[config.mk]
export PLATFORM = ihp-sg13g2
export DESIGN_NAME = stage_writeback
export DESIGN_NICKNAME = d
export VERILOG_FILES = /design/src/rtl/cpu_common.sv /design/src/rtl/stage_writeback_load_extract.sv /design/src/rtl/stage_writeback.sv
export SDC_FILE = /design/constraint.sdc
export NUM_CORES = 1
export LEC_CHECK = 0
export BUFFER_PORTS_ARGS = -buffer_cell sg13g2_buf_2
export CAP_MARGIN = 5
export CORE_AREA = 18 18 242 245
export CTS_BUF_LIST = sg13g2_buf_16
export CTS_CLUSTER_SIZE = 5
export DETAILED_ROUTE_END_ITERATION = 8
export DIE_AREA = 0 0 260 263
export PLACE_DENSITY = 0.67
export RECOVER_POWER = 25
export SETUP_SLACK_MARGIN = 0.4
export SYNTH_ARGS = -nofsm -noshare
export SYNTH_HDL_FRONTEND = slang
export SYNTH_SLANG_ARGS = --single-unit
[constraint.sdc]
create_clock -name clk_i -period 2.24 [get_ports clk_i]
set_input_delay 0.112 -clock clk_i [delete_from_list [all_inputs] [get_ports clk_i]]
set_output_delay 0.112 -clock clk_i [all_outputs]
set_load 0.05 [all_outputs]
[src/rtl/cpu_common.sv]
// Shared CPU definitions: memory-access sizes, the NOP program counter and
// counter-CSR select encodings used across the pipeline stages.
package cpu_common;

   typedef enum logic [2:0] {
      MA_SIZE_B  = 3'b000,
      MA_SIZE_H  = 3'b001,
      MA_SIZE_W  = 3'b010,
      MA_SIZE_BU = 3'b100,
      MA_SIZE_HU = 3'b101
   } ma_size_t;

   // PC value the upstream stage presents when it holds a bubble.
   localparam logic [31:0] NOP_PC = 32'hFFFF_FFFF;

   typedef enum logic [1:0] {
      CNT_CYCLE_LO   = 2'b00,
      CNT_CYCLE_HI   = 2'b01,
      CNT_INSTRET_LO = 2'b10,
      CNT_INSTRET_HI = 2'b11
   } cnt_sel_t;

   function automatic logic ma_misaligned(input ma_size_t size, input logic [1:0] align);
      logic r_mis;
      r_mis = 1'b0;
      case (size)
         MA_SIZE_H, MA_SIZE_HU: r_mis = align[0];
         MA_SIZE_W:             r_mis = (align != 2'b00);
         default:               r_mis = 1'b0;
      endcase
      return r_mis;
   endfunction

endpackage

[src/rtl/stage_writeback_load_extract.sv]
// Combinational load-data aligner/extender with misaligned-access detection.
module load_extract
   import cpu_common::*;
(
   input  logic [31:0] i_word,
   input  ma_size_t    i_size,
   input  logic [1:0]  i_align,
   input  logic        i_load,
   output logic [31:0] o_data,
   output logic        o_misaligned
);

   logic [31:0] w_shifted;

   assign w_shifted = i_word >> {i_align, 3'b000};

   always_comb begin
      o_data = w_shifted;
      case (i_size)
         MA_SIZE_B:  o_data = {{24{w_shifted[7]}},  w_shifted[7:0]};
         MA_SIZE_BU: o_data = {24'h00_0000,         w_shifted[7:0]};
         MA_SIZE_H:  o_data = {{16{w_shifted[15]}}, w_shifted[15:0]};
         MA_SIZE_HU: o_data = {16'h0000,            w_shifted[15:0]};
         MA_SIZE_W:  o_data = w_shifted;
         default:    o_data = w_shifted;
      endcase
   end

   assign o_misaligned = i_load & ma_misaligned(i_size, i_align);

endmodule

[src/rtl/stage_writeback.sv]
// Write-back stage: load extraction, regfile write/forwarding, retirement and
// the 64-bit cycle/instret counters with their CSR write port.
module stage_writeback
   import cpu_common::*;
#(
   parameter logic [63:0] CYCLE_RESET   = 64'd0,
   parameter logic [63:0] INSTRET_RESET = 64'd0
)(
   input  logic        clk_i,
   input  logic        reset_i,
   input  logic [31:0] dmem_read_data_i,
   input  logic [31:0] pc_i,
   input  logic [31:0] ir_i,
   input  logic        load_i,
   input  ma_size_t    ma_size_i,
   input  logic [1:0]  ma_alignment_i,
   input  logic [31:0] wb_data_i,
   input  logic        wb_valid_i,
   input  logic        cnt_write_i,
   input  logic [1:0]  cnt_sel_i,
   input  logic [31:0] cnt_wdata_i,
   input  logic [1:0]  cnt_inhibit_i,
   output logic [4:0]  wb_addr_async_o,
   output logic [31:0] wb_data_async_o,
   output logic        wb_valid_async_o,
   output logic        empty_async_o,
   output logic [4:0]  wb_addr_o,
   output logic [31:0] wb_data_o,
   output logic        wb_valid_o,
   output logic        retired_o,
   output logic        misaligned_o,
   output logic [63:0] cycle_o,
   output logic [63:0] instret_o
);

   logic [31:0] w_ld_data;
   logic        w_misaligned;
   logic        w_empty;
   logic [4:0]  w_rd;
   logic        w_retire;
   cnt_sel_t    w_sel;
   logic [63:0] w_cycle_next;
   logic [63:0] w_instret_next;
   logic        w_unused_ir;

   logic [4:0]  r_wb_addr;
   logic [31:0] r_wb_data;
   logic        r_wb_valid;
   logic        r_retired;
   logic        r_misaligned;
   logic [63:0] r_cycle;
   logic [63:0] r_instret;

   load_extract u_load_extract (
      .i_word       (dmem_read_data_i),
      .i_size       (ma_size_i),
      .i_align      (ma_alignment_i),
      .i_load       (load_i),
      .o_data       (w_ld_data),
      .o_misaligned (w_misaligned)
   );

   assign w_rd        = ir_i[11:7];
   assign w_unused_ir = ^{ir_i[31:12], ir_i[6:0]};
   assign w_empty     = (pc_i == NOP_PC);
   assign w_retire    = ~w_empty & ~w_misaligned;
   assign w_sel       = cnt_sel_t'(cnt_sel_i);

   assign wb_addr_async_o  = w_rd;
   assign wb_data_async_o  = load_i ? w_ld_data : wb_data_i;
   assign wb_valid_async_o = wb_valid_i & (w_rd != 5'd0) & ~w_misaligned & ~w_empty;
   assign empty_async_o    = w_empty;

   // A CSR write to a half replaces that counter's increment for the cycle.
   always_comb begin
      w_cycle_next   = cnt_inhibit_i[0] ? r_cycle : r_cycle + 64'd1;
      w_instret_next = (w_retire && !cnt_inhibit_i[1]) ? r_instret + 64'd1 : r_instret;
      if (cnt_write_i) begin
         case (w_sel)
            CNT_CYCLE_LO:   w_cycle_next   = {r_cycle[63:32], cnt_wdata_i};
            CNT_CYCLE_HI:   w_cycle_next   = {cnt_wdata_i, r_cycle[31:0]};
            CNT_INSTRET_LO: w_instret_next = {r_instret[63:32], cnt_wdata_i};
            CNT_INSTRET_HI: w_instret_next = {cnt_wdata_i, r_instret[31:0]};
            default:        w_cycle_next   = r_cycle;
         endcase
      end
   end

   always_ff @(posedge clk_i) begin
      if (reset_i) begin
         r_wb_addr    <= '0;
         r_wb_data    <= '0;
         r_wb_valid   <= 1'b0;
         r_retired    <= 1'b0;
         r_misaligned <= 1'b0;
         r_cycle      <= CYCLE_RESET;
         r_instret    <= INSTRET_RESET;
      end else begin
         r_wb_addr    <= wb_addr_async_o;
         r_wb_data    <= wb_data_async_o;
         r_wb_valid   <= wb_valid_async_o;
         r_retired    <= w_retire;
         r_misaligned <= w_misaligned;
         r_cycle      <= w_cycle_next;
         r_instret    <= w_instret_next;
      end
   end

   assign wb_addr_o    = r_wb_addr;
   assign wb_data_o    = r_wb_data;
   assign wb_valid_o   = r_wb_valid;
   assign retired_o    = r_retired;
   assign misaligned_o = r_misaligned;
   assign cycle_o      = r_cycle;
   assign instret_o    = r_instret;

endmodule

[ihp-sg13g2_excerpts/config.mk]
# Some lines of ihp-sg13g2/config.mk
# A value set with ?= is a default, which the design's own settings replace.
export DONT_USE_CELLS += \
sg13g2_lgcp_1 \
sg13g2_sighold \
sg13g2_slgcp_1 \
sg13g2_dfrbp_2
export MIN_ROUTING_LAYER    ?= Metal2
export MAX_ROUTING_LAYER    ?= Metal5
[ihp-sg13g2_excerpts/tech.lef]
# Some lines of ihp-sg13g2/lef/sg13g2_tech.lef
LAYER Metal1
  TYPE ROUTING ;
  DIRECTION HORIZONTAL ;
  PITCH 0.42 ;
  WIDTH 0.16 ;
END Metal1
LAYER Metal2
  TYPE ROUTING ;
  DIRECTION VERTICAL ;
  PITCH 0.48 ;
  WIDTH 0.20 ;
END Metal2
LAYER Metal3
  TYPE ROUTING ;
  DIRECTION HORIZONTAL ;
  PITCH 0.42 ;
  WIDTH 0.20 ;
END Metal3
LAYER Metal4
  TYPE ROUTING ;
  DIRECTION VERTICAL ;
  PITCH 0.48 ;
  WIDTH 0.20 ;
END Metal4
LAYER Metal5
  TYPE ROUTING ;
  DIRECTION HORIZONTAL ;
  PITCH 0.42 ;
  WIDTH 0.20 ;
END Metal5
# Some lines of ihp-sg13g2/lef/sg13g2_stdcell.lef
SITE CoreSite
  CLASS CORE ;
  SIZE 0.48 BY 3.78 ;
END CoreSite
[ihp-sg13g2_excerpts/setRC.tcl]
# Some lines of ihp-sg13g2/setRC.tcl
# kohm/um and pF/um, for estimates until the routed wires are extracted.
set_layer_rc -layer Metal2 -resistance 2.53519E-03 -capacitance 1.69121E-04
set_layer_rc -layer Metal3 -resistance 1.54329E-03 -capacitance 1.82832E-04
set_layer_rc -layer Metal4 -resistance 6.31424E-04 -capacitance 1.66454E-04
set_layer_rc -layer Metal5 -resistance 6.84051E-04 -capacitance 8.57431E-05
set_wire_rc -signal -resistance 2.07259E-03 -capacitance 1.73072E-04
set_wire_rc -clock -resistance 2.48603E-03 -capacitance 1.44812E-04
[ihp-sg13g2_excerpts/cells.lib]
/* Excerpt of the cell library that the flow read, with its values unchanged. Cells: for some kinds
   of gate, the type with the most instances after synthesis (run 1). It also covers part of the
   worst setup path after layout (run 1). Delay tables are given for some arcs of that path, cut to
   the rows and columns near its slews and loads. Of an arc's conditions, only those that set its
   delay on the path are kept. Further tables are examples, with their first few index points only.
   Everything else is left out. */
/* ihp-sg13g2/lib/sg13g2_stdcell_typ_1p20V_25C.lib */
library (sg13g2_stdcell_typ_1p20V_25C) {
  delay_model : table_lookup;
  capacitive_load_unit (1,pf);
  leakage_power_unit : "1pW";
  time_unit : "1ns";
  voltage_unit : "1V";
  input_threshold_pct_fall : 50;
  input_threshold_pct_rise : 50;
  nom_temperature : 25;
  nom_voltage : 1.2;
  output_threshold_pct_fall : 50;
  output_threshold_pct_rise : 50;
  slew_lower_threshold_pct_fall : 20;
  slew_lower_threshold_pct_rise : 20;
  slew_upper_threshold_pct_fall : 80;
  slew_upper_threshold_pct_rise : 80;
  operating_conditions (sg13g2_stdcell_typ_1p20V_25C) {
    process : 1;
    temperature : 25;
    voltage : 1.2;
  }
  power_lut_template (POWER_7x7ds1) {
    variable_1 : input_transition_time;
    variable_2 : total_output_net_capacitance;
  }
  lu_table_template (TIMING_DELAY_7x7ds1) {
    variable_1 : input_net_transition;
    variable_2 : total_output_net_capacitance;
  }
  power_lut_template (passive_POWER_7x1ds1) {
    variable_1 : input_transition_time;
  }
  cell (sg13g2_a21oi_1) {
    area : 9.072;
    cell_leakage_power : 114.477;
    pin (Y) {
      direction : "output";
      function : "!((A1*A2)+B1)";
    }
    pin (A1) {
      direction : "input";
      capacitance : 0.00301392;
      rise_capacitance : 0.00298592;
      fall_capacitance : 0.00304192;
    }
    pin (A2) {
      direction : "input";
      capacitance : 0.00304949;
      rise_capacitance : 0.00309582;
      fall_capacitance : 0.00300316;
    }
    pin (B1) {
      direction : "input";
      capacitance : 0.00287829;
      rise_capacitance : 0.0029488;
      fall_capacitance : 0.00280779;
    }
  }
  cell (sg13g2_a221oi_1) {
    area : 14.5152;
    pin (Y) {
      direction : "output";
      function : "!((A1*A2)+(B1*B2)+C1)";
      timing () {
        related_pin : "B2";
        timing_sense : negative_unate;
        timing_type : combinational;
        when : "(A1 * !A2 * B1 * !C1)";
        cell_rise (TIMING_DELAY_7x7ds1) {
          index_1 ("0.0186, 0.0966");
          index_2 ("0.001, 0.0234, 0.039");
          values ( \
            "0.107336, 0.3069, 0.444153", \
            "0.136267, 0.33759, 0.475176" \
          );
        }
      }
    }
    pin (A1) {
      direction : "input";
      capacitance : 0.00296655;
      rise_capacitance : 0.00294125;
      fall_capacitance : 0.00299185;
    }
    pin (A2) {
      direction : "input";
      capacitance : 0.00300247;
      rise_capacitance : 0.00305076;
      fall_capacitance : 0.00295419;
    }
    pin (B1) {
      direction : "input";
      capacitance : 0.00292453;
      rise_capacitance : 0.00291621;
      fall_capacitance : 0.00293285;
    }
    pin (B2) {
      direction : "input";
      capacitance : 0.00302059;
      rise_capacitance : 0.00308525;
      fall_capacitance : 0.00295594;
    }
    pin (C1) {
      direction : "input";
      capacitance : 0.0028559;
      rise_capacitance : 0.00293337;
      fall_capacitance : 0.00277843;
    }
  }
  cell (sg13g2_buf_1) {
    area : 7.2576;
    pin (X) {
      direction : "output";
      function : "A";
      timing () {
        related_pin : "A";
        timing_sense : positive_unate;
        timing_type : combinational;
        cell_fall (TIMING_DELAY_7x7ds1) {
          index_1 ("0.0966, 0.174, 0.3294, 0.6408");
          index_2 ("0.0234, 0.039");
          values ( \
            "0.142136, 0.177085", \
            "0.163464, 0.198522", \
            "0.194589, 0.229552", \
            "0.237272, 0.27227" \
          );
        }
      }
    }
    pin (A) {
      direction : "input";
      capacitance : 0.00226339;
      rise_capacitance : 0.00229273;
      fall_capacitance : 0.00223405;
    }
  }
  cell (sg13g2_dfrbpq_1) {
    area : 48.9888;
    cell_leakage_power : 510.516;
    pin (Q) {
      direction : "output";
      function : "IQ";
      timing () {
        related_pin : "CLK";
        timing_sense : non_unate;
        timing_type : rising_edge;
        cell_rise (TIMING_DELAY_7x7ds1) {
          index_1 ("0.0186, 0.0966");
          index_2 ("0.0234, 0.039, 0.0648");
          values ( \
            "0.221556, 0.264872, 0.336742", \
            "0.259702, 0.303134, 0.374646" \
          );
        }
      }
    }
    pin (CLK) {
      direction : "input";
      capacitance : 0.00276968;
      rise_capacitance : 0.00296935;
      fall_capacitance : 0.00253673;
      internal_power () {
        rise_power (passive_POWER_7x1ds1) {
          index_1 ("0.0186, 0.0966, 0.174");
          values ( \
            "0.0110468, 0.0106605, 0.0106869" \
          );
        }
      }
    }
    pin (D) {
      direction : "input";
      capacitance : 0.00141962;
      rise_capacitance : 0.00140953;
      fall_capacitance : 0.00142972;
    }
    pin (RESET_B) {
      direction : "input";
      capacitance : 0.00508666;
      rise_capacitance : 0.00509659;
      fall_capacitance : 0.00507838;
    }
    ff (IQ,IQN) {
      clear : "RESET_B'";
      clocked_on : "CLK";
      next_state : "D";
    }
  }
  cell (sg13g2_nand4_1) {
    area : 10.8864;
    pin (Y) {
      direction : "output";
      function : "!(A*B*C*D)";
      timing () {
        related_pin : "D";
        timing_sense : negative_unate;
        timing_type : combinational;
        cell_fall (TIMING_DELAY_7x7ds1) {
          index_1 ("0.0966, 0.174");
          index_2 ("0.001, 0.0234");
          values ( \
            "0.108794, 0.289985", \
            "0.1265, 0.313436" \
          );
        }
      }
    }
    pin (A) {
      direction : "input";
      capacitance : 0.00287103;
      rise_capacitance : 0.00290247;
      fall_capacitance : 0.00283958;
    }
    pin (B) {
      direction : "input";
      capacitance : 0.00301034;
      rise_capacitance : 0.00310698;
      fall_capacitance : 0.00291369;
    }
    pin (C) {
      direction : "input";
      capacitance : 0.00302907;
      rise_capacitance : 0.00313842;
      fall_capacitance : 0.00291972;
    }
    pin (D) {
      direction : "input";
      capacitance : 0.00299934;
      rise_capacitance : 0.00312127;
      fall_capacitance : 0.00287742;
    }
  }
  cell (sg13g2_nor2_1) {
    area : 7.2576;
    cell_leakage_power : 82.9235;
    pin (Y) {
      direction : "output";
      function : "!(A+B)";
    }
    pin (A) {
      direction : "input";
      capacitance : 0.00304068;
      rise_capacitance : 0.00301218;
      fall_capacitance : 0.00306918;
    }
    pin (B) {
      direction : "input";
      capacitance : 0.00291906;
      rise_capacitance : 0.00299277;
      fall_capacitance : 0.00284534;
    }
  }
  cell (sg13g2_nor4_2) {
    area : 21.7728;
    pin (Y) {
      direction : "output";
      function : "!(A+B+C+D)";
      timing () {
        related_pin : "B";
        timing_sense : negative_unate;
        timing_type : combinational;
        cell_rise (TIMING_DELAY_7x7ds1) {
          index_1 ("0.0966, 0.174");
          index_2 ("0.001, 0.0468");
          values ( \
            "0.131772, 0.407908", \
            "0.148284, 0.429142" \
          );
        }
      }
    }
    pin (A) {
      direction : "input";
      capacitance : 0.00575888;
      rise_capacitance : 0.00569235;
      fall_capacitance : 0.0058254;
    }
    pin (B) {
      direction : "input";
      capacitance : 0.00571716;
      rise_capacitance : 0.00569981;
      fall_capacitance : 0.0057345;
    }
    pin (C) {
      direction : "input";
      capacitance : 0.00567206;
      rise_capacitance : 0.00570015;
      fall_capacitance : 0.00564397;
    }
    pin (D) {
      direction : "input";
      capacitance : 0.00553397;
      rise_capacitance : 0.00571868;
      fall_capacitance : 0.00534926;
    }
  }
  cell (sg13g2_o21ai_1) {
    area : 9.072;
    cell_leakage_power : 126.64;
    pin (Y) {
      direction : "output";
      function : "!((A1+A2)*B1)";
      internal_power () {
        related_pin : "B1";
        rise_power (POWER_7x7ds1) {
          index_1 ("0.0186, 0.0966, 0.174");
          index_2 ("0.001, 0.0234");
          values ( \
            "0.00172614, 0.00224959", \
            "0.00156982, 0.00200902", \
            "0.00172095, 0.00186158" \
          );
        }
      }
    }
    pin (A1) {
      direction : "input";
      capacitance : 0.00337155;
      rise_capacitance : 0.00346418;
      fall_capacitance : 0.00327892;
    }
    pin (A2) {
      direction : "input";
      capacitance : 0.0033406;
      rise_capacitance : 0.00352754;
      fall_capacitance : 0.00315366;
    }
    pin (B1) {
      direction : "input";
      capacitance : 0.00320963;
      rise_capacitance : 0.00329962;
      fall_capacitance : 0.00311964;
    }
  }
}
# The excerpt's cells in the synthesized netlist (run 1)

Instances and area:

| cell                          | count | area of all instances (um^2) |
|---|---|---|
| dfrbpq_1                      | 168   | 8230.1 |
| nor2_1                        | 130   | 943.5 |
| o21ai_1                       | 125   | 1134.0 |
| a21oi_1                       | 107   | 970.7 |
| buf_1                         | 94    | 682.2 |
| nand4_1                       | 51    | 555.2 |
| a221oi_1                      | 49    | 711.2 |
| nor4_2                        | 5     | 108.9 |
| types not in the excerpt (27) | 627   | 6507.0 |
| all cells                     | 1356  | 19842.8 |

# Slew, load and delay along the final worst setup path (run 1)

With extracted wires. A load is pins plus wire; the timer also models wire resistance, so a delay can differ from the table's value at that load.

Kind: register -> register
Launch clock arrival: 0.2897 ns

Arc by arc:

| cell     | timing arc | edges      | wire delay to the input (ns) | input transition (ns) | fanout | output load (pF) | arc delay (ns) |
|---|---|---|---|---|---|---|---|
| dfrbpq_1 | CLK->Q     | rise->rise | 0.0000                       | 0.0210                | 6      | 0.0249           | 0.2267 |
| and4_1   | C->X       | rise->rise | 0.0003                       | 0.1069                | 4      | 0.0230           | 0.2488 |
| nand4_1  | D->Y       | rise->fall | 0.0004                       | 0.1134                | 2      | 0.0126           | 0.2071 |
| buf_1    | A->X       | fall->fall | 0.0002                       | 0.1772                | 6      | 0.0354           | 0.1907 |
| buf_1    | A->X       | fall->fall | 0.0004                       | 0.1161                | 6      | 0.0362           | 0.1759 |
| nor4_2   | B->Y       | fall->rise | 0.0002                       | 0.1176                | 5      | 0.0356           | 0.3454 |
| nand2_1  | B->Y       | rise->fall | 0.0012                       | 0.3733                | 1      | 0.0043           | 0.1195 |
| a221oi_1 | B2->Y      | fall->rise | 0.0000                       | 0.0775                | 1      | 0.0019           | 0.1369 |

Arrival: 1.9434 ns
Required time: 2.3909 ns
Setup slack: 0.4475 ns

==> impl_summary.txt, run 1 <==
----------------------------------------------------
[Route]
  DR pass1 iterations ... 5
  Average wire length per cell after detail routing ... 32.3 um
  Violation count after the first detailed-route iteration ... ~1.1k
  Total length of routed wires ... 63.0 mm
  DRC viols ... 0
  Number of antenna-violating nets in the routed design ... 0
  Vias per std cell ... 6.42
  Metal4 routed wirelength ... 4.36 mm
  Vias ... roughly 13k
  Routed wl Metal3 ... 28.9 mm
  Total routed wire length on the Metal2 layer ... 29.6 mm

[Setup path]
  Kind of end point of the critical path ... flip-flop
  Worst path arrival time ... around 1.9 ns
  Sequence of cells on the critical path ... and4_1, nand4_1, buf_1, buf_1, nor4_2, nand2_1, a221oi_1
  Data required time at the worst endpoint ... 2.39 ns
  Setup slack of the worst register-to-register path ... 0.45 ns
  Most Frequent Cell on Critical Path ... sg13g2_buf_1
  Type of the worst setup path ... reg -> reg
  Kind of start point of the critical path ... flip-flop
  Maximum fanout encountered on the critical timing path ... 6
  Slowest cell delay on critical path ... 0.35 ns
  Critical-path top delay cell ... sg13g2_nor4_2

[Final layout]
  Fraction of final layout cells with drive strength greater than 1 ... 17.6%
  Number of nets in the finished design ... about 2.1k
  Diode count ... 0
  Area of all placed cells without fillers ... about 26000 um^2
  Fillers ... roughly 2.9k
  Most common cell after layout, fill and taps aside ... sg13g2_buf_2
  Most frequent cells in the layout ... 271 x sg13g2_buf_2, 215 x sg13g2_buf_1, 168 x sg13g2_dfrbpq_1, 168 x sg13g2_tiehi, 130 x sg13g2_nor2_1
  Final Instance Count excl. Fillers ... between 1.5k and 2k
  Post-synthesis to final-layout area growth ... 32.8%
  Total area of sequential cells ... 8230 um^2
  Multi-input logic area ... 10200 um^2

[Power]
  Internal Dissipation ... 7760 uW
  Comb power frac ... 11.5%
  Post-layout power ... 9880 uW
  Sequential group share of total power ... 43.9%
  Power per cell area ... between 300 and 400 nW/um^2
  Proportion of power drawn by the clock network ... 44.6%
  Max rail drop VDD ... 0.00816 V
  Sw frac ... between 20% and 30%
  P_sw ... 2120 uW
  Leakage component of the power ... 1.61 uW

[STA]
  Setup Skew ... 0.00821 ns
  Period utilization ... about 80%
  Maximum operating frequency ... ~560 MHz
  Final-report setup violation count ... 0
  Clock period minus worst slack ... 1.79 ns
  Slew @ Worst Pin ... 0.652 ns
  Total Neg Setup Slack ... 0 ns
  Final count of pins violating max slew ... 0
  Final hold violation count ... 0
  Max-fanout violation count ... 1
  RSZ-0062 raised after global routing ... true
  Tightest slew margin relative to the limit ... 74.0%
  Worst Slack Setup Final ... 0.448 ns

[Placement]
  Placed cells ... 1874
  Routability congestion estimate from global placement ... 0.635
  Half-perimeter wire length after detailed placement ... 50.8 mm
  I/O Buffers ... 353
  Cell area reported after detailed placement ... 24000 um^2
  Post-placement setup slack ... roughly 0.33 ns

[Synthesis]
  Number of synthesis warnings ... 1
  Combinational family with the most area after synthesis ... simple AND/OR/NAND/NOR gates
  Proportion of synthesized area in mux cells ... 4.04%
  Simple-gate portion of the synthesized area ... 30.6%
  Sequential-to-total area share from yosys stat ... 41.5%
  Total standard cell area after synthesis ... 19800 um^2
  Share of the synthesized netlist area taken by xor and xnor gates ... 0%
  Total of flip-flops plus latches after synthesis ... 168
  Most used flip-flop cell after synthesis ... sg13g2_dfrbpq_1
  Instance count of the mapped netlist ... 1356
  Compound-cell area share of the yosys netlist ... between 10% and 20%
  Syn avg cell area ... 14.6 um^2
  Netlist cell types ... 35

[Global routing]
  Via count of the first global-routing pass ... between 10k and 15k
  Global-route usage over all layers ... 11.7%
  Pin count of the biggest net entering global routing ... 17
  Number of antenna violations at the first check in global routing ... 0
  Grt total ovfl ... 0
  Wire length of the first global-routing pass ... 91.3 mm

[Clocking]
  Htree depth ... 5
  Clock tree from TritonCTS ... built
  Sinks on Clock Net ... about 170
  Clock tree buffer depth ... 3
  Clock insertion delay at the later pin of the skew report ... around 0.29 ns
  Number of buffers inserted during clock tree synthesis ... slightly below 50
  Clock transition at the registers of the reported paths ... 0.02 ns
  Clock root buffer ... sg13g2_buf_16

[Floorplan]
  Vertical die dimension ... 263 um
  Tap cell count ... 0
  Initial cell density of the core ... 39.8%
  Die Span X ... between 200 and 300 um
  Row Count ... 59
  Area of the core ... 49900 um^2
  Die ar. ... around 68000 um^2
  Number of top-level pins ... 381

[Outcome]
  Run status ... finished, violations left
  Violations in the final reports ... fanout limit

[Flow run]
  MaxCap Viol Count ... 0

[Worst hold path]
  Tightest Hold Check Type ... in -> reg

----------------------------------------------------
==> per-stage QoR <==
| stage | util (%) | hold WS (ns) |
|---|---|---|
| final | 52.8 | 0.0510 |
| after CTS | 52.9 | 0.0159 |
| after detailed placement | 48.1 | 0.280 |
| after floorplan | - | 0.202 |
| after global routing | 52.8 | 0.0247 |
| after global placement | 48.1 | 0.278 |
==> layer usage <==
| metal | vias to the layer above | global-route usage [%] | share of wire (%) |
|---|---|---|---|
| Metal1 | 6054 | - | - |
| Metal2 | 5843 | 28.2 | 47 |
| Metal3 | 616 | 18.9 | 46 |
| Metal4 | 18 | 0.941 | 6.9 |
| Metal5 | - | 0 | 0.21 |
==> worst paths after layout <==
check,from,to,cells after the start
hold reg to reg,cycle_o[20],cycle_o[20],2
setup / recovery,cycle_o[25],cycle_o[60],7
setup reg to reg,cycle_o[25],cycle_o[60],7
hold / removal,wb_data_i[24],wb_data_o[24],3
==> power groups by stage <==
stage	combinational [uW]	sequential (uW)	clock [uW]
detailed placement	1140	4360	0
finish	1140	4340	4400
CTS	1150	4340	4440
floorplan	478	4580	0
global placement	1130	4360	0
global route	1220	4350	4580
==> registers in the layout (all words and copies together) (netlist names) <==
| name | count |
|---|---|
| cycle_o | 64 |
| instret_o | 64 |
| misaligned_o | 1 |
| retired_o | 1 |
| wb_addr_o | 5 |
| wb_data_o | 32 |
| wb_valid_o | 1 |
==> synthesized netlist by cell type, drive strengths merged (18+ instances only) <==
cell	count	share of area, %
nand2b	22	1.0
nand2	81	3.0
nand4	51	2.8
a22oi	34	1.9
and4	34	2.5
nand3	45	2.1
a21oi	107	4.9
mux2	42	3.8
nor4	33	2.1
nor3	101	4.7
nor2b	18	0.82
nor2	131	4.8
inv	56	1.5
and3	34	2.2
a221oi	49	3.6
buf	125	5.9
o21ai	125	5.7
dfrbpq	168	41
and2	68	3.1
==> worst max-delay path: cells and delay by family (launching register included) <==
kind	cells	cell delay (ns)
compound gates	1	0.14
buf+inv	2	0.37
flops	1	0.23
simple gates	4	0.93
==> cell families (layout without fill, tap and decap cells) <==
| family | count (synthesis) | after routing |
|---|---|---|
| other | 1 | 168 |
| muxes | 43 | 43 |
| buffers and inverters | 181 | 609 |
| DFF | 168 | 168 |
| AOI/OAI and AO/OA | 320 | 320 |
| and+or+nand+nor | 643 | 643 |
==> layout make-up <==
| cell class | count | share of cell area (%) |
|---|---|---|
| Clock buffer | 49 | 8.43 |
| Timing Repair Buffer | 496 | 15.8 |
| Clock inverter | 8 | 0.165 |
| Multi-Input combinational cell | 1006 | 38.6 |
| Inverter | 56 | 1.16 |
| Tie cell | 168 | 4.63 |
| Sequential cell | 168 | 31.2 |
==> timing repair <==
| item | in CTS | in global routing |
|---|---|---|
| pin swaps | 1 | 8 |
| endpoints found under the hold margin | 7 | 0 |
| resized for setup | 1 | 8 |
| hold buffers | 7 | 0 |
| setup buffers | 4 | 9 |
| setup endpoints to repair | 1 | 35 |
(Power assumes the default switching activity.)
==> run 2, diff against run 1 <==
--- a/config.mk
+++ b/config.mk
@@ -5,14 +5,15 @@
 export SDC_FILE = /design/constraint.sdc
 export NUM_CORES = 1
 export LEC_CHECK = 0
+export ABC_AREA = 1
 export BUFFER_PORTS_ARGS = -buffer_cell sg13g2_buf_2
 export CAP_MARGIN = 5
-export CORE_AREA = 18 18 242 245
+export CORE_AREA = 18 18 238 241
 export CTS_BUF_LIST = sg13g2_buf_16
 export CTS_CLUSTER_SIZE = 5
 export DETAILED_ROUTE_END_ITERATION = 8
-export DIE_AREA = 0 0 260 263
-export PLACE_DENSITY = 0.67
+export DIE_AREA = 0 0 256 259
+export PLACE_DENSITY = 0.7
 export RECOVER_POWER = 25
 export SETUP_SLACK_MARGIN = 0.4
 export SYNTH_ARGS = -nofsm -noshare
==> constraint.sdc (replaced) <==
create_clock -name clk_i -period 1.6 [get_ports clk_i]
set_input_delay 0.08 -clock clk_i [delete_from_list [all_inputs] [get_ports clk_i]]
set_output_delay 0.08 -clock clk_i [all_outputs]
set_load 0.05 [all_outputs]
==> impl_summary.txt, run 2 <==
----------------------------------------------------
[STA]
  Final-report setup violation count ... approximately 110
  Period utilization ... 156%
  Worst Slack Setup Final ... -0.891 ns
  Final hold violation count ... 0
  Total Neg Setup Slack ... -45.54 ns
  Max-fanout violation count ... 1
  Maximum operating frequency ... between 400 and 500 MHz
  RSZ-0062 raised after global routing ... true
  Slew @ Worst Pin ... 0.325 ns
  Worst hold margin ... approximately 0.036 ns
  Clock period minus worst slack ... around 2.5 ns
  Setup Skew ... about 0.0064 ns
  Final count of pins violating max slew ... 0
  Tightest slew margin relative to the limit ... 87.0%

[Synthesis]
  Simple-gate portion of the synthesized area ... between 20% and 30%
  Total standard cell area after synthesis ... 19100 um^2
  Number of synthesis warnings ... 1
  Syn avg cell area ... 13.2 um^2
  Dominant cell type by area after synthesis ... sg13g2_dfrbpq_1
  Proportion of synthesized area in mux cells ... 0.664%
  Most instantiated cells after synthesis ... 199 x sg13g2_nand2_1, 178 x sg13g2_inv_1, 168 x sg13g2_dfrbpq_1
  Total of flip-flops plus latches after synthesis ... 168
  Combinational family with the most area after synthesis ... simple AND/OR/NAND/NOR gates
  Top cell type's share of synthesized area ... between 40% and 50%
  Instance count of the mapped netlist ... 1452
  Sequential-to-total area share from yosys stat ... a little over two fifths
  Cell types occupying the most area after synthesis ... sg13g2_dfrbpq_1 43%, sg13g2_a22oi_1 7.9%, sg13g2_a21oi_1 7.8%
  Most used flip-flop cell after synthesis ... sg13g2_dfrbpq_1
  Compound-cell area share of the yosys netlist ... 20.2%
  Share of the synthesized netlist area taken by xor and xnor gates ... 0.379%
  Netlist cell types ... 33
  Most instantiated library cell after synthesis ... sg13g2_nand2_1

[Power]
  Post-layout power ... 14000 uW
  Internal Dissipation ... 11000 uW
  Proportion of power drawn by the clock network ... 44.5%
  Power per cell area ... 440 nW/um^2
  Sw frac ... 21.4%
  Leakage component of the power ... 1.27 uW
  Sequential group share of total power ... a little over two fifths
  Max rail drop VDD ... 0.0151 V
  Comb power frac ... 12.5%
  P_sw ... 2990 uW

[Floorplan]
  Die Span X ... roughly 260 um
  Vertical die dimension ... 259 um
  Area of the core ... approximately 48000 um^2
  Tap cell count ... 0
  Number of top-level pins ... approximately 380
  Initial cell density of the core ... between 30 and 40%
  Row Count ... 58
  Die ar. ... 66300 um^2

[Final layout]
  Number of nets in the finished design ... around 2.7k
  Diode count ... 0
  Final Core Density ... 66.0%
  Fraction of final layout cells with drive strength greater than 1 ... between 20 and 30%
  Most common cell after layout, fill and taps aside ... sg13g2_buf_1
  Post-synthesis to final-layout area growth ... 65.8%
  Most frequent cells in the layout ... 539 x sg13g2_buf_1, 365 x sg13g2_buf_2, 168 x sg13g2_tiehi

[Global routing]
  Wire length of the first global-routing pass ... 101 mm
  Number of antenna violations at the first check in global routing ... 0
  Via count of the first global-routing pass ... 14.1k
  Grt total ovfl ... 0
  Pin count of the biggest net entering global routing ... 17
  Global-route usage over all layers ... about an eighth

[Setup path]
  Data required time at the worst endpoint ... 1.76 ns
  Slowest cell delay on critical path ... 0.18 ns
  Most Frequent Cell on Critical Path ... sg13g2_nand4_1
  Maximum fanout encountered on the critical timing path ... 3
  Kind of start point of the critical path ... flip-flop
  Sequence of cells on the critical path ... nand4_1, nor3_2, nand4_1, nor3_2, nand4_1, buf_2, nor3_2, nand4_1, nor3_2, nand4_1, buf_4, nor2_2, nand2_2, nor2_2, nand3_1, buf_1, nand2b_1, o21ai_1, nand2_1, a21oi_1
  Kind of end point of the critical path ... flip-flop
  Worst path arrival time ... 2.65 ns
  Critical-path top delay cell ... sg13g2_dfrbpq_2
  Type of the worst setup path ... reg -> reg

[Route]
  Average wire length per cell after detail routing ... around 28 um
  Vias ... roughly 15k
  DRC viols ... 0
  Violation count after the first detailed-route iteration ... 1188
  Vias per std cell ... ~5.8
  DR pass1 iterations ... 7
  Number of antenna-violating nets in the routed design ... 0
  Total length of routed wires ... 70.9 mm

[Placement]
  Post-placement setup slack ... -1.20 ns
  Half-perimeter wire length after detailed placement ... 52.6 mm
  I/O Buffers ... roughly 350
  Routability congestion estimate from global placement ... 0.620

[Clocking]
  Htree depth ... 5
  Sinks on Clock Net ... 168
  Clock insertion delay at the later pin of the skew report ... 0.29 ns
  Clock tree from TritonCTS ... built
  Number of buffers inserted during clock tree synthesis ... 49
  Clock root buffer ... sg13g2_buf_16
  Clock tree buffer depth ... 3
  Clock transition at the registers of the reported paths ... 0.02 ns

[Worst hold path]
  Tightest Hold Check Type ... in -> reg

[Outcome]
  Violations in the final reports ... fanout limit, setup timing
  Run status ... finished, violations left

[Flow run]
  MaxCap Viol Count ... 0

----------------------------------------------------
## run 2: changes by cell type after synthesis, sizes merged, moves of 59 or more
cell,delta
a22oi,+106
nor3,-59
nand2,+122
a21oi,+59
nand3,+67
inv,+126
## run 2: kinds of logic after synthesis
group	count (synthesis)
xor gates and xnor gates	5
AOI/OAI and AO/OA	390
muxes	7
other	1
buffers and inverters	271
DFF	168
and+or+nand+nor	610
## run 2: final cells by class
type | count | area [um^2]
repair buffers | 974 | 8790
multi-input cells | 1012 | 9990
clock buffers | 49 | 2220
flip-flops and latches | 168 | 8320
inverters | 182 | 1130
clock inverters | 11 | 59.9
tie cells | 168 | 1220
fillers | 2378 | 16400
## run 2: path summary, 6_finish.rpt
check / startpoint / endpoint / slack (ns) / cells past startpoint
hold / removal: wb_valid_i / wb_valid_o / 0.04 / 4
setup reg to reg: instret_o[0] / instret_o[58] / -0.89 / 20
setup / recovery: instret_o[0] / instret_o[58] / -0.89 / 20
hold reg to reg: instret_o[43] / instret_o[43] / 0.37 / 2
## run 2: timing repair
action | in CTS | in global routing
hold endpoints to repair | 14 | 0
gates resized for setup | 120 | 153
hold buffers | 14 | 0
pin swaps | 81 | 107
setup endpoints to repair | 141 | 142
setup buffers | 129 | 74
## run 2: critical path, delay by kind of cell (launching register included)
| kind | cells | cell delay, ns |
|---|---|---|
| simple gates | 15 | 1.67 |
| buf+inv | 3 | 0.35 |
| flops | 1 | 0.18 |
| compound gates | 2 | 0.16 |
## run 2: power groups by stage
stage | Combinational [uW] | Clock [uW] | Sequential, uW
after floorplan | 626 | 0 | 6340
after global placement | 1550 | 0 | 6030
after detailed placement | 1570 | 0 | 6040
after CTS | 1650 | 6230 | 6000
after global routing | 1850 | 6440 | 6010
final | 1740 | 6210 | 6000
## run 2: per-layer routing
| layer | track usage [%] | wire length [um] |
|---|---|---|
| Metal5 | 0 | 52 |
| Metal4 | 1.52 | 6670 |
| Metal3 | 20.9 | 30700 |
| Metal2 | 32.0 | 33400 |
## run 2: per-stage QoR
stage               area [um^2]  std cells
floorplan                 21100       1619
global placement          26500       2287
detailed placement        26500       2287
CTS                       30400       2490
global route              31700       2564
finish                    31700       2564
==> run 3, diff against run 2 <==
--- a/config.mk
+++ b/config.mk
@@ -13,7 +13,8 @@
 export CTS_CLUSTER_SIZE = 5
 export DETAILED_ROUTE_END_ITERATION = 8
 export DIE_AREA = 0 0 256 259
-export PLACE_DENSITY = 0.7
+export GPL_ROUTABILITY_DRIVEN = 1
+export PLACE_DENSITY = 0.68
 export RECOVER_POWER = 25
 export SETUP_SLACK_MARGIN = 0.4
 export SYNTH_ARGS = -nofsm -noshare
==> constraint.sdc (replaced) <==
create_clock -name clk_i -period 2.7 [get_ports clk_i]
set_input_delay 0.135 -clock clk_i [delete_from_list [all_inputs] [get_ports clk_i]]
set_output_delay 0.135 -clock clk_i [all_outputs]
set_load 0.05 [all_outputs]
==> impl_summary.txt, run 3 (synthesis results as in run 2) <==
----------------------------------------------------
[Outcome]
  Run status ... finished, violations left
  Violations in the final reports ... fanout limit, setup timing

[Floorplan]
  Tap cell count ... 0
  Die ar. ... 66300 um^2
  Die Span X ... roughly 260 um
  Row Count ... 58
  Number of top-level pins ... 381
  Vertical die dimension ... 259 um
  Initial cell density of the core ... 39.8%
  Area of the core ... 48100 um^2

[Setup path]
  R2R cell count ... 34
  Worst path arrival time ... 3.01 ns
  Maximum fanout encountered on the critical timing path ... 3
  Slowest cell delay on critical path ... 0.14 ns
  Type of the worst setup path ... in -> reg
  Critical-path top delay cell ... sg13g2_nand4_1
  Kind of end point of the critical path ... flip-flop
  Kind of start point of the critical path ... input port
  Buffer and inverter count on the worst path ... 30
  Largest delay share family, worst path ... buffers and inverters
  Most Frequent Cell on Critical Path ... sg13g2_buf_1
  Data required time at the worst endpoint ... 2.86 ns
  Instance count on the critical path ... 40

[Route]
  Total length of routed wires ... approximately 62 mm
  Total routed wire length on the Metal2 layer ... 29.7 mm
  Vias ... 12.9k
  DR pass1 iterations ... 5
  Metal4 routed wirelength ... about 3.4 mm
  Violation count after the first detailed-route iteration ... 1038
  DRC viols ... 0
  Vias per std cell ... 5.88
  Average wire length per cell after detail routing ... between 20 and 30 um
  Number of antenna-violating nets in the routed design ... 0
  Routed wl Metal3 ... 29.4 mm

[Final layout]
  Fraction of final layout cells with drive strength greater than 1 ... 20.4%
  Final Instance Count excl. Fillers ... ~2.2k
  Most frequent cells in the layout ... 300 x sg13g2_buf_1, 293 x sg13g2_buf_2, 173 x sg13g2_nand2_1
  Fillers ... about 2.8k
  Post-synthesis to final-layout area growth ... 42.4%
  Number of nets in the finished design ... 2358
  Multi-input logic area ... 9450 um^2
  Total area of sequential cells ... 8230 um^2
  Most common cell after layout, fill and taps aside ... sg13g2_buf_1
  Diode count ... 0

[Placement]
  Post-placement setup slack ... -0.263 ns
  Half-perimeter wire length after detailed placement ... 49.1 mm
  Placed cells ... 2038
  Routability congestion estimate from global placement ... 0.623
  I/O Buffers ... 353

[STA]
  Max-fanout violation count ... 1
  Final-report setup violation count ... 11
  Final hold violation count ... 0
  Setup Skew ... 0.00914 ns
  Slew @ Worst Pin ... slightly below 0.4 ns
  Tightest slew margin relative to the limit ... 84.7%
  Clock period minus worst slack ... 2.85 ns
  Maximum operating frequency ... 351 MHz
  Worst Slack Setup Final ... -0.152 ns
  Final count of pins violating max slew ... 0
  RSZ-0062 raised after global routing ... true
  Period utilization ... 106%

[Global routing]
  Global-route usage over all layers ... between 10% and 20%
  Grt total ovfl ... 0
  Via count of the first global-routing pass ... about 12k
  Pin count of the biggest net entering global routing ... 17
  Number of antenna violations at the first check in global routing ... 0
  Wire length of the first global-routing pass ... 89.9 mm

[Power]
  Leakage component of the power ... 1.44 uW
  Power per cell area ... 298 nW/um^2
  Post-layout power ... 8110 uW
  Max rail drop VDD ... 0.00916 V

[Clocking]
  Clock tree buffer depth ... 3
  Sinks on Clock Net ... 168
  Number of buffers inserted during clock tree synthesis ... 49
  Clock transition at the registers of the reported paths ... ~0.020 ns
  Clock root buffer ... sg13g2_buf_16
  Clock tree from TritonCTS ... built
  Htree depth ... 5
  Clock insertion delay at the later pin of the skew report ... roughly 0.29 ns

[Worst hold path]
  Number of cells on the worst hold path ... 2
  Tightest Hold Check Type ... in -> reg

[Flow run]
  MaxCap Viol Count ... 0

----------------------------------------------------
[run 3: layer usage]
layer	share of wire (%)	global-route usage, %
Metal3	47	19.9
Metal5	0.026	0
Metal4	5.5	0.331
Metal2	47	28.3
[run 3: power by group]
part / internal [uW] / switching (uW)
Sequential: 3510 / 60.5
Combinational: 249 / 621
Clock: 2640 / 1040
[run 3: worst paths after layout]
check / slack [ns] / startpoint / end
min: 0.04 / reset_i / instret_o[2]
max reg2reg: -0.12 / instret_o[0] / instret_o[7]
min reg2reg: 0.34 / instret_o[29] / instret_o[29]
max: -0.15 / ma_size_i[1] / instret_o[7]
[run 3: what timing repair did]
item,in CTS,in global routing
setup buffers,53,37
endpoints found under the setup margin,29,60
pin swaps,9,54
hold endpoints to repair,5,0
gates resized for setup,17,76
cloned,0,0
hold buffers,5,0
[run 3: final cells by class]
type / count / area share, %
clock buffer: 49 / 8.16
clock inverter: 9 / 0.180
timing repair buffer: 603 / 18.4
tie: 168 / 4.47
sequential: 168 / 30.2
multi-input combinational: 1012 / 34.7
inverter: 182 / 3.88
[run 3: through the flow]
stage	cell area (um^2)	setup TNS, ns	utilization, %	hold slack [ns]
floorplan	20400	-0.00424	-	0.225
global placement	24000	-0.739	50.0	0.303
detailed placement	24000	-2.38	50.0	0.308
CTS	26900	0	55.9	0.00962
global route	27200	-2.83	56.7	0.00756
finish	27200	-0.568	56.7	0.0407
